--- config.mk ---
export PLATFORM = asap7
export DESIGN_NAME = keypad_scan_zyq
export DESIGN_NICKNAME = d
export VERILOG_FILES = /design/src/rtl/keypad_scan_zyq_pkg.sv /design/src/rtl/keypad_map_zyq.sv /design/src/rtl/keypad_scan_zyq.sv
export SDC_FILE = /design/constraint.sdc
export NUM_CORES = 1
export LEC_CHECK = 0
export BUFFER_PORTS_ARGS = -buffer_cell BUFx2_ASAP7_75t_R
export CAP_MARGIN = 5
export CORE_MARGIN = 1
export CORE_UTILIZATION = 62
export CORNER = TC
export CTS_BUF_LIST = BUFx2_ASAP7_75t_R BUFx4_ASAP7_75t_R BUFx8_ASAP7_75t_R
export DETAILED_ROUTE_END_ITERATION = 10
export PLACE_DENSITY = 0.82
export SLEW_MARGIN = 20
export SYNTH_ARGS = -nofsm -noshare
export SYNTH_HDL_FRONTEND = slang
export SYNTH_SLANG_ARGS = --single-unit
--- constraint.sdc ---
# times in ps, capacitances in fF
create_clock -name CLK -period 570 [get_ports CLK]
set_input_delay 57 -clock CLK [delete_from_list [all_inputs] [get_ports CLK]]
set_output_delay 57 -clock CLK [all_outputs]
set_load 1 [all_outputs]
--- src/rtl/keypad_scan_zyq_pkg.sv ---
// Shared definitions for the keypad scanner: FSM states, key codes, column reset pattern.
// Used by keypad_scan_zyq and keypad_map_zyq (optional KEYPAD_AUTOREPEAT_EN lives in the top).
package keypad_scan_zyq_pkg;

  typedef enum logic [1:0] {
    ST_SCAN     = 2'd0,
    ST_DEBOUNCE = 2'd1,
    ST_HELD     = 2'd2,
    ST_RELEASE  = 2'd3
  } scan_state_e;

  localparam logic [4:0] KEY_NONE  = 5'b10000;
  localparam logic [3:0] COL_RESET = 4'b1110;

  localparam logic [4:0] KEY_0 = 5'd0;
  localparam logic [4:0] KEY_1 = 5'd1;
  localparam logic [4:0] KEY_2 = 5'd2;
  localparam logic [4:0] KEY_3 = 5'd3;
  localparam logic [4:0] KEY_4 = 5'd4;
  localparam logic [4:0] KEY_5 = 5'd5;
  localparam logic [4:0] KEY_6 = 5'd6;
  localparam logic [4:0] KEY_7 = 5'd7;
  localparam logic [4:0] KEY_8 = 5'd8;
  localparam logic [4:0] KEY_9 = 5'd9;
  localparam logic [4:0] KEY_A = 5'd10;
  localparam logic [4:0] KEY_B = 5'd11;
  localparam logic [4:0] KEY_C = 5'd12;
  localparam logic [4:0] KEY_D = 5'd13;
  localparam logic [4:0] KEY_E = 5'd14;
  localparam logic [4:0] KEY_F = 5'd15;

endpackage

--- src/rtl/keypad_map_zyq.sv ---
// Combinational {row,col} -> key code decode for a 4x4 active-low matrix.
// Anything other than exactly one low row and one low column decodes to KEY_NONE.
module keypad_map_zyq
  import keypad_scan_zyq_pkg::*;
(
  input  logic [3:0] row,
  input  logic [3:0] col,
  output logic [4:0] code
);

  logic [1:0] r_idx;
  logic [1:0] c_idx;
  logic       r_ok;
  logic       c_ok;

  always_comb begin
    r_ok  = 1'b1;
    r_idx = 2'd0;
    case (row)
      4'b1110: r_idx = 2'd0;
      4'b1101: r_idx = 2'd1;
      4'b1011: r_idx = 2'd2;
      4'b0111: r_idx = 2'd3;
      default: r_ok  = 1'b0;
    endcase
  end

  always_comb begin
    c_ok  = 1'b1;
    c_idx = 2'd0;
    case (col)
      4'b1110: c_idx = 2'd0;
      4'b1101: c_idx = 2'd1;
      4'b1011: c_idx = 2'd2;
      4'b0111: c_idx = 2'd3;
      default: c_ok  = 1'b0;
    endcase
  end

  always_comb begin
    code = KEY_NONE;
    if (r_ok && c_ok) begin
      case ({r_idx, c_idx})
        4'h0: code = KEY_1;
        4'h1: code = KEY_2;
        4'h2: code = KEY_3;
        4'h3: code = KEY_A;
        4'h4: code = KEY_4;
        4'h5: code = KEY_5;
        4'h6: code = KEY_6;
        4'h7: code = KEY_B;
        4'h8: code = KEY_7;
        4'h9: code = KEY_8;
        4'hA: code = KEY_9;
        4'hB: code = KEY_C;
        4'hC: code = KEY_E;
        4'hD: code = KEY_0;
        4'hE: code = KEY_F;
        4'hF: code = KEY_D;
        default: code = KEY_NONE;
      endcase
    end
  end

endmodule

--- src/rtl/keypad_scan_zyq.sv ---
// 4x4 keypad column scanner with sample-based press/release debounce and a valid/ack key register.
// Define KEYPAD_AUTOREPEAT_EN to re-raise key_valid every REPEAT_SCANS samples while a key is held.
module keypad_scan_zyq
  import keypad_scan_zyq_pkg::*;
#(
  parameter int SCAN_DIV     = 1000,
  parameter int DEB_CNT      = 4,
  parameter int REPEAT_SCANS = 64
) (
  input  logic       CLK,
  input  logic       RST_N,
  input  logic [3:0] row,
  output logic [3:0] col,
  input  logic       key_ack,
  output logic [4:0] key_code,
  output logic       key_valid,
  output logic       keypr,
  output logic [1:0] dbg_state
);

  // Handshake: key_valid stays high until a cycle with key_valid & key_ack;
  // a confirmation in that same cycle wins and keeps key_valid high with the new code.

  localparam int DIV_W = $clog2(SCAN_DIV);
  localparam int CNT_W = $clog2(DEB_CNT + 1);

  localparam logic [DIV_W-1:0] DIV_LAST = DIV_W'(SCAN_DIV - 1);
  localparam logic [CNT_W-1:0] CNT_ONE  = CNT_W'(1);
  localparam logic [CNT_W-1:0] CNT_DEB  = CNT_W'(DEB_CNT);

  localparam logic [1:0] S_SCAN     = ST_SCAN;
  localparam logic [1:0] S_DEBOUNCE = ST_DEBOUNCE;
  localparam logic [1:0] S_HELD     = ST_HELD;
  localparam logic [1:0] S_RELEASE  = ST_RELEASE;

  if (SCAN_DIV < 2 || DEB_CNT < 1 || REPEAT_SCANS < 1) begin : g_bad_params
    $error("keypad_scan_zyq: parameter out of range");
  end

  logic [1:0]       state;
  logic [DIV_W-1:0] div_cnt;
  logic [CNT_W-1:0] match_cnt;
  logic [CNT_W-1:0] rel_cnt;
  logic [4:0]       cap_code;
  logic [4:0]       map_code;
  logic             sample;

`ifdef KEYPAD_AUTOREPEAT_EN
  localparam int REP_W = $clog2(REPEAT_SCANS + 1);
  localparam logic [REP_W-1:0] REP_ONE  = REP_W'(1);
  localparam logic [REP_W-1:0] REP_LAST = REP_W'(REPEAT_SCANS - 1);
  logic [REP_W-1:0] rep_cnt;
`endif

  keypad_map_zyq u_map (
    .row  (row),
    .col  (col),
    .code (map_code)
  );

  assign sample    = (div_cnt == DIV_LAST);
  assign dbg_state = state;

  always_ff @(posedge CLK) begin
    if (!RST_N) div_cnt <= '0;
    else        div_cnt <= sample ? '0 : div_cnt + DIV_W'(1);
  end

  always_ff @(posedge CLK) begin
    if (!RST_N) begin
      state     <= S_SCAN;
      col       <= COL_RESET;
      cap_code  <= KEY_NONE;
      match_cnt <= '0;
      rel_cnt   <= '0;
      key_code  <= KEY_NONE;
      key_valid <= 1'b0;
      keypr     <= 1'b0;
`ifdef KEYPAD_AUTOREPEAT_EN
      rep_cnt   <= '0;
`endif
    end else begin
      if (key_ack) key_valid <= 1'b0;
      if (sample) begin
        case (state)
          S_SCAN: begin
            if (map_code != KEY_NONE) begin
              cap_code  <= map_code;
              match_cnt <= CNT_ONE;
              if (DEB_CNT == 1) begin
                state     <= S_HELD;
                key_code  <= map_code;
                key_valid <= 1'b1;
                keypr     <= 1'b1;
`ifdef KEYPAD_AUTOREPEAT_EN
                rep_cnt   <= '0;
`endif
              end else begin
                state <= S_DEBOUNCE;
              end
            end else begin
              col <= {col[2:0], col[3]};
            end
          end
          S_DEBOUNCE: begin
            if (map_code == cap_code) begin
              match_cnt <= match_cnt + CNT_ONE;
              if (match_cnt + CNT_ONE == CNT_DEB) begin
                state     <= S_HELD;
                key_code  <= cap_code;
                key_valid <= 1'b1;
                keypr     <= 1'b1;
`ifdef KEYPAD_AUTOREPEAT_EN
                rep_cnt   <= '0;
`endif
              end
            end else begin
              // Bounce: give up on this key and move on to the next column.
              state     <= S_SCAN;
              match_cnt <= '0;
              col       <= {col[2:0], col[3]};
            end
          end
          S_HELD: begin
            if (row == 4'b1111) begin
              if (DEB_CNT == 1) begin
                state     <= S_SCAN;
                keypr     <= 1'b0;
                match_cnt <= '0;
              end else begin
                state   <= S_RELEASE;
                rel_cnt <= CNT_ONE;
              end
            end
`ifdef KEYPAD_AUTOREPEAT_EN
            else if (rep_cnt == REP_LAST) begin
              key_valid <= 1'b1;
              rep_cnt   <= '0;
            end else begin
              rep_cnt <= rep_cnt + REP_ONE;
            end
`endif
          end
          S_RELEASE: begin
            // Only the captured key cancels a release; any other reading counts toward it.
            if (map_code == cap_code) begin
              state   <= S_HELD;
              rel_cnt <= '0;
`ifdef KEYPAD_AUTOREPEAT_EN
              rep_cnt <= '0;
`endif
            end else if (rel_cnt + CNT_ONE == CNT_DEB) begin
              state     <= S_SCAN;
              keypr     <= 1'b0;
              rel_cnt   <= '0;
              match_cnt <= '0;
            end else begin
              rel_cnt <= rel_cnt + CNT_ONE;
            end
          end
          default: state <= S_SCAN;
        endcase
      end
    end
  end

endmodule

==> results of run 1 <==
critical path, stage by stage (launching register included):
cell      delay (ps)
DFFHQNx1          82
OR4x1             68
AO32x1            55
OR4x1             51
XNOR2x1           30
OR3x1             38
OR5x1             82
NAND2x1           22
OA211x2           30
power groups by stage:
stage | registers [W] | clock network, W | logic (W)
2_1_floorplan | 0.0000743 | 0 | 0.0000134
3_3_place_gp | 0.0000743 | 0 | 0.0000145
3_5_place_dp | 0.0000743 | 0 | 0.0000146
4_1_cts | 0.0000712 | 0.0000416 | 0.0000147
5_1_grt | 0.0000712 | 0.0000436 | 0.0000154
6_report | 0.0000711 | 0.0000413 | 0.0000146
cell families (layout without fill, tap and decap cells):
group,after synthesis,count (layout),share of synthesized area (%)
compound gates,56,56,21.9
xor+xnor,10,10,5.14
buf+inv,40,54,7.66
flops,34,34,31.2
simple gates,117,117,34.1
cell usage after synthesis:
cell type | count | share of area, %
OA21x2 | 8 | 2.6
AO32x1 | 1 | 0.37
AOI21x1 | 9 | 3.3
OR5x1 | 4 | 1.5
OR2x2 | 8 | 2.2
NOR2x1 | 11 | 3.0
INVx3 | 1 | 0.23
AO21x2 | 1 | 0.32
AO211x2 | 2 | 1.5
XOR2x2 | 5 | 2.5
AND3x1 | 13 | 3.6
NAND2x1 | 23 | 6.3
OA211x2 | 12 | 4.4
AOI22x1 | 1 | 0.46
XNOR2x1 | 2 | 1.1
BUFx6f | 3 | 1.4
AND5x1 | 7 | 2.6
AO31x2 | 1 | 0.73
OA31x2 | 3 | 2.1
BUFx4f | 1 | 0.37
XNOR2x2 | 3 | 1.5
AO21x1 | 9 | 2.5
BUFx3 | 1 | 0.28
OAI21x1 | 6 | 2.2
OR4x1 | 7 | 2.2
BUFx2 | 8 | 1.8
INVx1 | 26 | 3.6
AOI211x1 | 2 | 1.1
OA33x2 | 1 | 0.46
AND4x1 | 2 | 0.64
DFFHQNx1 | 34 | 31
AND2x2 | 22 | 6.1
NOR3x1 | 2 | 1.0
OR3x1 | 18 | 5.0
through the flow:
step	setup slack [ps]	area (µm²)	total power [W]	std cells
final	96.7	34.1	0.000127	323
after global routing	84.0	34.1	0.000130	323
after CTS	99.4	34.1	0.000127	323
after detailed placement	103	33.5	0.0000890	315
after global placement	109	33.5	0.0000888	315
after floorplan	137	31.8	0.0000877	257
sequential cells by signal, summed over array words and instances (netlist names):
signal and count:
rel_cnt 3, div_cnt 10, dbg_state 2, cap_code 5
keypr 1, match_cnt 3, key_code 5, col 4
key_valid 1
final timing paths:
| kind | slack (ps) | to | depth (start not counted) |
|---|---|---|---|
| setup / recovery | 97 | key_code[1]$_SDFFE_PN0P_ | 8 |
| hold / removal | 25 | key_valid$_SDFF_PN0_ | 3 |
| setup reg to reg | 97 | key_code[1]$_SDFFE_PN0P_ | 8 |
| hold reg to reg | 56 | rel_cnt[2]$_SDFFE_PN0P_ | 1 |
layer usage:
metal / vias up / part of all wire (%) / wire length, µm
M3: 113 / 48 / 238
M4: 15 / 7.6 / 38
M2: 1172 / 42 / 208
M7: - / 0 / 0
M5: 0 / 2.2 / 11
M1: 920 / - / -
M6: 0 / 0 / 0
area by class of cell:
| class | instances | area share, % |
|---|---|---|
| clock buffers | 6 | 1.58 |
| clock inverters | 2 | 0.427 |
| inverters | 27 | 3.54 |
| multi-input cells | 183 | 56.9 |
| flip-flops and latches | 34 | 29.0 |
| well taps | 52 | 4.44 |
| repair buffers | 19 | 4.06 |
==> impl_metrics.csv, run 1 <==
group,metric,value,unit
run_status,outcome,"finished, final reports clean",
final_layout,final_core_util,68.2,%
grt,grt_overflow,0,
final_layout,nets,277,
grt,globalRoutem3Util,14.5,%
final_layout,area_growth,7.43,%
clock_tree,cts_inserted_buffers,5,
final_layout,final_layout_size_suffix_gt1_share,34.7,%
sta,fin_tns_setup,0,ps
setup_path,critPathLaunchType,"flop",
setup_path,required,610,ps
power_and_ir_drop,internal_power,0.0000930,W
grt,m4_usage,2.16,%
placed_design,dpl.hpwl,372,µm
power_and_ir_drop,pwr-share-clk,32.5,%
power_and_ir_drop,switchingPower,0.0000340,W
detailed_routing,wl_per_cell,1.54,µm
power_and_ir_drop,power_density,3720,nW/µm²
synthesis,synth_warnings,1,
sta,finalSetupViolCount,0,
detailed_routing,first_pass_iters,3,
detailed_routing,drcViolationCount,0,
clock_tree,cts_sinks,34,
clock_tree,cts_resized,0,
sta,finalCritPeriodShare,83.0,%
clock_tree,path_clk_slew,35,ps
sta,max_freq,2.11,GHz
final_layout,final_cell_mix,"34 x DFFHQNx1, 26 x INVx1, 24 x BUFx2, 23 x NAND2x1, 22 x AND2x2",
setup_path,crit_start,"col[1]$_SDFFE_PN1P_",
clock_tree,clk_latency,52,ps
die,io_pins,20,
sta,slew_viol_final,0,
final_layout,layout_commonest_cell,"DFFHQNx1",
sta,worstMarginPinSlew,108,ps
final_layout,antenna_cells,0,
final_layout,regArea,9.91,µm²
synthesis,mappedNetlistNets,264,
die,fp.dieArea,83.9,µm²
sta,period_minus_slack,473,ps
sta,finClkSkew,4.80,ps
die,die_h,9.16,µm
grt,grtUsagem2,17.8,%
die,placementRows,26,
hold_path,hold_start,"key_ack",
synthesis,ys_seq_elements,34,
detailed_routing,drt-initial-drc-count,36,
die,coreArea,50.0,µm²
hold_path,hold_class,"in2reg",
power_and_ir_drop,switching_share,26.8,%
setup_path,critical_path_class,"reg2reg",
sta,holdWs,25.2,ps
detailed_routing,wl,497,µm
setup_path,end_kind,"flop",
detailed_routing,vias,2220,
sta,rsz0062_at_grt,"no",
setup_path,arrival,513,ps
grt,busiest_layer,"M2",
detailed_routing,drtAntennaViolNets,0,
final_layout,multiInputGateArea,19.4,µm²
placed_design,io_buffer_count,19,
power_and_ir_drop,combPwrFrac,11.5,%
synthesis,synth.distinct_cells,34,
grt,grt_pass1_wl,856,µm
synthesis,avgSynthCellArea,0.124,µm²
die,die_w,9.16,µm
placed_design,routabilityCongestion,0.513,
clock_tree,cts_tree,"done",
grt,grt_pass1_vias,2004,
grt,grt_use_total,7.55,%
die,initial_core_util,63.5,%
detailed_routing,via_per_inst,6.87,
sta,relSlewSlack,66.4,%
power_and_ir_drop,ir_worst_vdd,1100,µV
power_and_ir_drop,pwr-share-seq,56.0,%
setup_path,crit-reg2reg-launch,"col[1]$_SDFFE_PN1P_",
grt,grt_start_max_net_pins,30,
clock_tree,cts_buffer_depth,2,
synthesis,netlist_instances,257,
clock_tree,post_cts.repair.setup_buffers,0,
setup_path,path_max_fanout,11,
synthesis,synth_area,31.8,µm²
clock_tree,cts-root-buf,"BUFx2",
job,drv_cap,0,
sta,hold_viol,0,
synthesis,ys_seq_area_share,31.2,%
final_layout,fillers,265,
power_and_ir_drop,p_leak,31.8,nW
clock_tree,htreeDepth,2,
clock_tree,postCtsHoldBufs,0,
Power figures use the tool's default switching activity.
==> run 2: changes to the inputs <==
- clock period: 570 -> 470 ps (I/O delays scaled with it)
==> run 2 against run 1 <==
Net effect:
- non-clock buffer count rose by 1
- largest power group unchanged
- critical path type unchanged
- combinational power rose by 25%
- fmax rose by 3.9%
==> impl_metrics.csv, run 2 (same netlist as run 1, synthesis figures left out) <==
group,metric,value,unit
sta,worstMarginPinSlew,106,ps
sta,fin_tns_setup,0,ps
setup_path,path_max_fanout,11,
run_status,outcome,"finished, final reports clean",
detailed_routing,first_pass_iters,3,
detailed_routing,vias,2236,
detailed_routing,via_per_inst,6.90,
sta,relSlewSlack,66.8,%
power_and_ir_drop,p_leak,32.0,nW
job,drv_cap,0,
sta,finalSetupViolCount,0,
final_layout,nets,278,
die,fp.dieArea,83.9,µm²
final_layout,final_core_util,68.4,%
final_layout,largest_register_ffs,10,
detailed_routing,wl,506,µm
final_layout,top_register,"div_cnt",
power_and_ir_drop,ir_worst_vdd,1180,µV
grt,grt_use_total,7.71,%
die,io_pins,20,
grt,grt_overflow,0,
detailed_routing,drtAntennaViolNets,0,
die,initial_core_util,63.5,%
clock_tree,cts-root-buf,"BUFx2",
sta,slew_viol_final,0,
clock_tree,htreeDepth,2,
clock_tree,cts_resized,0,
final_layout,layout_commonest_cell,"DFFHQNx1",
sta,rsz0062_at_grt,"no",
die,die_h,9.16,µm
final_layout,final_cell_mix,"34 x DFFHQNx1, 26 x INVx1, 24 x BUFx2, 23 x NAND2x1, 22 x AND2x2",
clock_tree,cts_inserted_buffers,5,
final_layout,antenna_cells,0,
clock_tree,cts_buffer_depth,2,
die,coreArea,50.0,µm²
sta,finalCritPeriodShare,97.0,%
placed_design,dp_worst_setup_slack,10.4,ps
detailed_routing,wl_per_cell,1.56,µm
sta,finClkSkew,5.48,ps
clock_tree,cts_sinks,34,
die,placementRows,26,
clock_tree,cts_tree,"done",
setup_path,required,510,ps
clock_tree,clk_latency,54,ps
setup_path,arrival,496,ps
clock_tree,path_clk_slew,34,ps
final_layout,top_regs,"div_cnt: 10 flops, cap_code: 5 flops, key_code: 5 flops",
clock_tree,post_cts.repair.setup_buffers,0,
power_and_ir_drop,power_density,4510,nW/µm²
sta,max_freq,2.19,GHz
detailed_routing,drt-initial-drc-count,67,
die,die_w,9.16,µm
grt,grt_pass1_wl,866,µm
hold_path,hold_class,"in2reg",
power_and_ir_drop,finalPower,0.000154,W
placed_design,routabilityCongestion,0.538,
setup_path,end_kind,"flop",
sta,period_minus_slack,456,ps
detailed_routing,drcViolationCount,0,
clock_tree,postCtsHoldBufs,0,
placed_design,dpl.hpwl,388,µm
sta,final.setup.worst_slack,14.2,ps
grt,grt_pass1_vias,2019,
setup_path,critPathLaunchType,"flop",
placed_design,io_buffer_count,19,
sta,hold_viol,0,
final_layout,final_layout_size_suffix_gt1_share,35.3,%
grt,grt_start_max_net_pins,30,
setup_path,critical_path_class,"reg2reg",
final_layout,area_growth,7.75,%
[run 2: cell count changes in the layout (fill, tap and decap cells not counted)]
cell and change:
BUFx3 +1, OR5x1 -1, OR5x2 +1
[run 2: area by class of cell]
cell class                      instances  area (µm²)
Clock buffer                            6       0.539
Tap cell                               52        1.52
Fill cell                             287        15.8
Sequential cell                        34        9.91
Clock inverter                          2       0.146
Multi-Input combinational cell        183        19.4
Inverter                               27        1.21
Timing Repair Buffer                   20        1.47
[run 2: worst paths after layout]
check / to / slack [ps] / start / cells past startpoint
worst max-delay path: key_code[3]$_SDFFE_PN0P_ / 14 / col[1]$_SDFFE_PN1P_ / 8
worst min register to register: rel_cnt[2]$_SDFFE_PN0P_ / 58 / rel_cnt[2]$_SDFFE_PN0P_ / 1
worst max register to register: key_code[3]$_SDFFE_PN0P_ / 14 / col[1]$_SDFFE_PN1P_ / 8
worst min-delay path: key_valid$_SDFF_PN0_ / 17 / key_ack / 3
[run 2: routing by layer]
metal / vias up / global-route usage [%] / routed length, µm
M4: 15 / 2.39 / 35
M3: 103 / 15.4 / 249
M6: 0 / 0 / 0
M2: 1197 / 17.2 / 207
M7: - / 0 / 0
M5: 0 / 2.35 / 14
M1: 921 / - / -
[run 2: through the flow]
step	hold WS, ps	area [µm²]	instances
6_report	17.0	34.2	324
3_3_place_gp	57.6	33.5	316
5_1_grt	14.1	34.2	324
4_1_cts	16.6	34.2	324
3_5_place_dp	57.1	33.5	316
2_1_floorplan	54.7	31.8	257
[run 2: critical path, stage by stage, from the launching register on]
cell,delay [ps]
DFFHQNx1,82
OR4x1,68
OA211x2,52
OR4x1,46
XNOR2x1,29
OR3x1,38
OR5x2,78
NAND2x1,18
OA211x2,28
[run 2: report_power, final]
part           switching, W  leakage, nW  internal (W)
Sequential      0.000000679         7.42     0.0000856
Clock             0.0000304        0.733     0.0000195
Combinational     0.0000103         23.8    0.00000795
==> run 3: changes to the inputs <==
- CORE_MARGIN: 1 -> 0.75
- REMOVE_ABC_BUFFERS: not set -> 1
- SYNTH_HIERARCHICAL: not set -> 1
- SYNTH_MINIMUM_KEEP_SIZE: not set -> 0
==> run 3 against run 2 <==
Net effect:
- die area decreased by 11%
- critical endpoint is now key_code[0]$_SDFFE_PN0P_
- count of clock-buffer cells in the layout increased by 1
- via count decreased by 2.7%
- fmax increased by 3.1%
- global-route usage increased by 0.78 points
- synthesized cell count decreased by 1.2%
- register-to-register slack improved by 14 ps
- largest power group unchanged
- sequential share of layout area decreased by 0.50 points
- first-iteration DRC count decreased by 69%
- combinational power increased by 19%
- wire length decreased by 4.5%
- largest cell class unchanged
- flip-flop and latch count unchanged
==> impl_metrics.csv, run 3 <==
group,metric,value,unit
final_layout,layout_commonest_cell,"DFFHQNx1",
grt,grt_pass1_vias,2053,
final_layout,area_growth,10.2,%
sta,slew_viol_final,0,
sta,holdWs,17.0,ps
synthesis,synth_area,31.6,µm²
clock_tree,postCtsHoldBufs,0,
detailed_routing,wl,483,µm
final_layout,fillers,271,
clock_tree,path_clk_slew,32,ps
sta,finalSetupViolCount,0,
setup_path,path_max_fanout,11,
synthesis,synth.distinct_cells,37,
power_and_ir_drop,ir_worst_vdd,1000,µV
synthesis,synth_top_area_cell,"DFFHQNx1",
hold_path,hold_class,"in2reg",
detailed_routing,drcViolationCount,0,
clock_tree,cts_buffer_depth,2,
placed_design,routabilityCongestion,0.536,
final_layout,antenna_cells,0,
clock_tree,clk_latency,53,ps
sta,rsz0062_at_grt,"no",
sta,period_minus_slack,442,ps
detailed_routing,drtAntennaViolNets,0,
synthesis,ys_top_cells_by_area,"DFFHQNx1 31%, NAND2x1 7.2%, OA211x2 5.2%",
synthesis,ys_seq_elements,34,
clock_tree,htreeDepth,2,
die,fp.dieArea,74.6,µm²
die,initial_core_util,63.2,%
detailed_routing,wl_m3,238,µm
detailed_routing,first_pass_iters,2,
setup_path,end_kind,"flop",
grt,grt_use_total,8.49,%
synthesis,synth_most_common_cell,"DFFHQNx1",
die,die_h,8.64,µm
power_and_ir_drop,p_leak,33.6,nW
final_layout,regArea,9.91,µm²
final_layout,multiInputGateArea,19.3,µm²
job,drv_cap,0,
sta,finalCritPeriodShare,94.1,%
final_layout,top_register,"div_cnt",
clock_tree,cts_tree,"done",
grt,grt_overflow,0,
die,coreArea,50.0,µm²
placed_design,io_buffer_count,19,
setup_path,arrival,483,ps
setup_path,cp_cell_sequence,"INVx2, XOR2x2, AND2x2, OA21x2, OA21x2, OA211x2, XNOR2x2, OR5x1, OR4x2, NAND2x1, OA211x2",
detailed_routing,vias,2176,
final_layout,nets,283,
setup_path,cp_slowest_cell,"OR4x2",
sta,hold_viol,0,
detailed_routing,drt-m2-wl,202,µm
setup_path,required,511,ps
sta,worstMarginPinSlew,90.3,ps
synthesis,synth_common_cells,"34 x DFFHQNx1, 29 x INVx1, 26 x NAND2x1",
die,io_pins,20,
die,placementRows,26,
detailed_routing,via_per_inst,6.61,
synthesis,netlist_instances,254,
synthesis,ys.flop_type,"DFFHQNx1",
setup_path,timing.critical_path.buf_inv,1,
sta,max_freq,2.26,GHz
run_status,outcome,"finished, final reports clean",
setup_path,critical_path_class,"reg2reg",
clock_tree,cts_sinks,34,
synthesis,yosys.area.top_type_share,31.4,%
final_layout,largest_register_ffs,10,
die,die_w,8.64,µm
sta,relSlewSlack,71.8,%
sta,finClkSkew,5.06,ps
placed_design,dp_worst_setup_slack,3.13,ps
placed_design,dpl.hpwl,360,µm
setup_path,cpPeakStageDelay,67,ps
final_layout,final_layout_size_suffix_gt1_share,37.5,%
grt,grt_start_max_net_pins,24,
power_and_ir_drop,power_density,4510,nW/µm²
synthesis,ys_async_sr_fraction,0,%
grt,grt_pass1_wl,847,µm
detailed_routing,wl_per_cell,1.47,µm
clock_tree,cts_inserted_buffers,5,
synthesis,ys_seq_area_share,31.4,%
final_layout,top_regs,"div_cnt: 10 flops, cap_code: 5 flops, key_code: 5 flops",
final_layout,final_cell_mix,"34 x DFFHQNx1, 27 x INVx1, 26 x NAND2x1, 25 x BUFx2",
setup_path,critPathTopFamily,"simple AND/OR/NAND/NOR gates",
clock_tree,cts-root-buf,"BUFx2",
synthesis,avgSynthCellArea,0.124,µm²
detailed_routing,wl_m4,28,µm
setup_path,critPathLaunchType,"flop",
synthesis,synth_warnings,33,
sta,final.setup.worst_slack,27.9,ps
detailed_routing,drt-initial-drc-count,21,
==> run 3: routing by layer <==
| metal | vias to the layer above | GRT usage (%) | part of all wire (%) |
|---|---|---|---|
| M1 | 911 | - | - |
| M2 | 1156 | 18.8 | 42 |
| M3 | 93 | 16.8 | 49 |
| M4 | 16 | 2.62 | 5.8 |
| M5 | 0 | 2.98 | 2.7 |
| M6 | 0 | 0 | 0 |
| M7 | - | 0 | 0 |
==> run 3: worst paths after layout <==
kind | start | endpoint | slack [ps] | cells after the start
min | key_ack | key_valid$_SDFF_PN0_ | 17 | 3
max | col[3]$_SDFFE_PN1P_ | key_code[0]$_SDFFE_PN0P_ | 28 | 11
min reg2reg | rel_cnt[1]$_SDFFE_PN0P_ | rel_cnt[1]$_SDFFE_PN0P_ | 53 | 1
max reg2reg | col[3]$_SDFFE_PN1P_ | key_code[0]$_SDFFE_PN0P_ | 28 | 11
==> run 3: logic make-up (layout without fill, tap and decap cells) <==
group,after synthesis,in the layout,synth area share [%]
DFF,34,34,31.4
and+or+nand+nor,108,108,33.0
xor gates and xnor gates,16,16,8.26
buffers and inverters,42,65,7.70
AOI/OAI and AO/OA,54,54,19.7
==> run 3: layout make-up <==
type / instances / share of cell area (%)
Timing Repair Buffer: 26 / 5.90
Clock inverter: 1 / 0.167
Sequential cell: 34 / 28.5
Tap cell: 52 / 4.35
Multi-Input combinational cell: 178 / 55.3
Clock buffer: 7 / 1.76
Inverter: 31 / 4.06
==> run 3: worst reg2reg max path: stages (launching register included) <==
cell      delay [ps]
DFFHQNx1          63
INVx2             28
XOR2x2            35
AND2x2            20
OA21x2            23
OA21x2            29
OA211x2           45
XNOR2x2           30
OR5x1             43
OR4x2             67
NAND2x1           20
OA211x2           28
==> run 3: power breakdown <==
part           switching, W  internal (W)  leakage (nW)
Sequential      0.000000831     0.0000856          7.42
Clock             0.0000286     0.0000205         0.699
Combinational     0.0000114     0.0000101          25.5
Total             0.0000408      0.000116          33.6
==> run 3: repair_timing <==
item / CTS / global route
gates resized for setup: 0 / 3
endpoints found under the setup margin: 0 / 10
setup buffers: 0 / 1
==> run 3: stage by stage <==
step | cells | power [W] | cell area [µm²] | TNS, ps | utilization, %
finish | 329 | 0.000157 | 34.8 | 0 | 69.6
CTS | 328 | 0.000158 | 34.7 | 0 | 69.3
global route | 329 | 0.000162 | 34.8 | 0 | 69.6
global placement | 320 | 0.000112 | 34.0 | 0 | 67.9
floorplan | 243 | 0.000107 | 30.6 | -17.2 | -
detailed placement | 320 | 0.000112 | 34.0 | 0 | 67.9
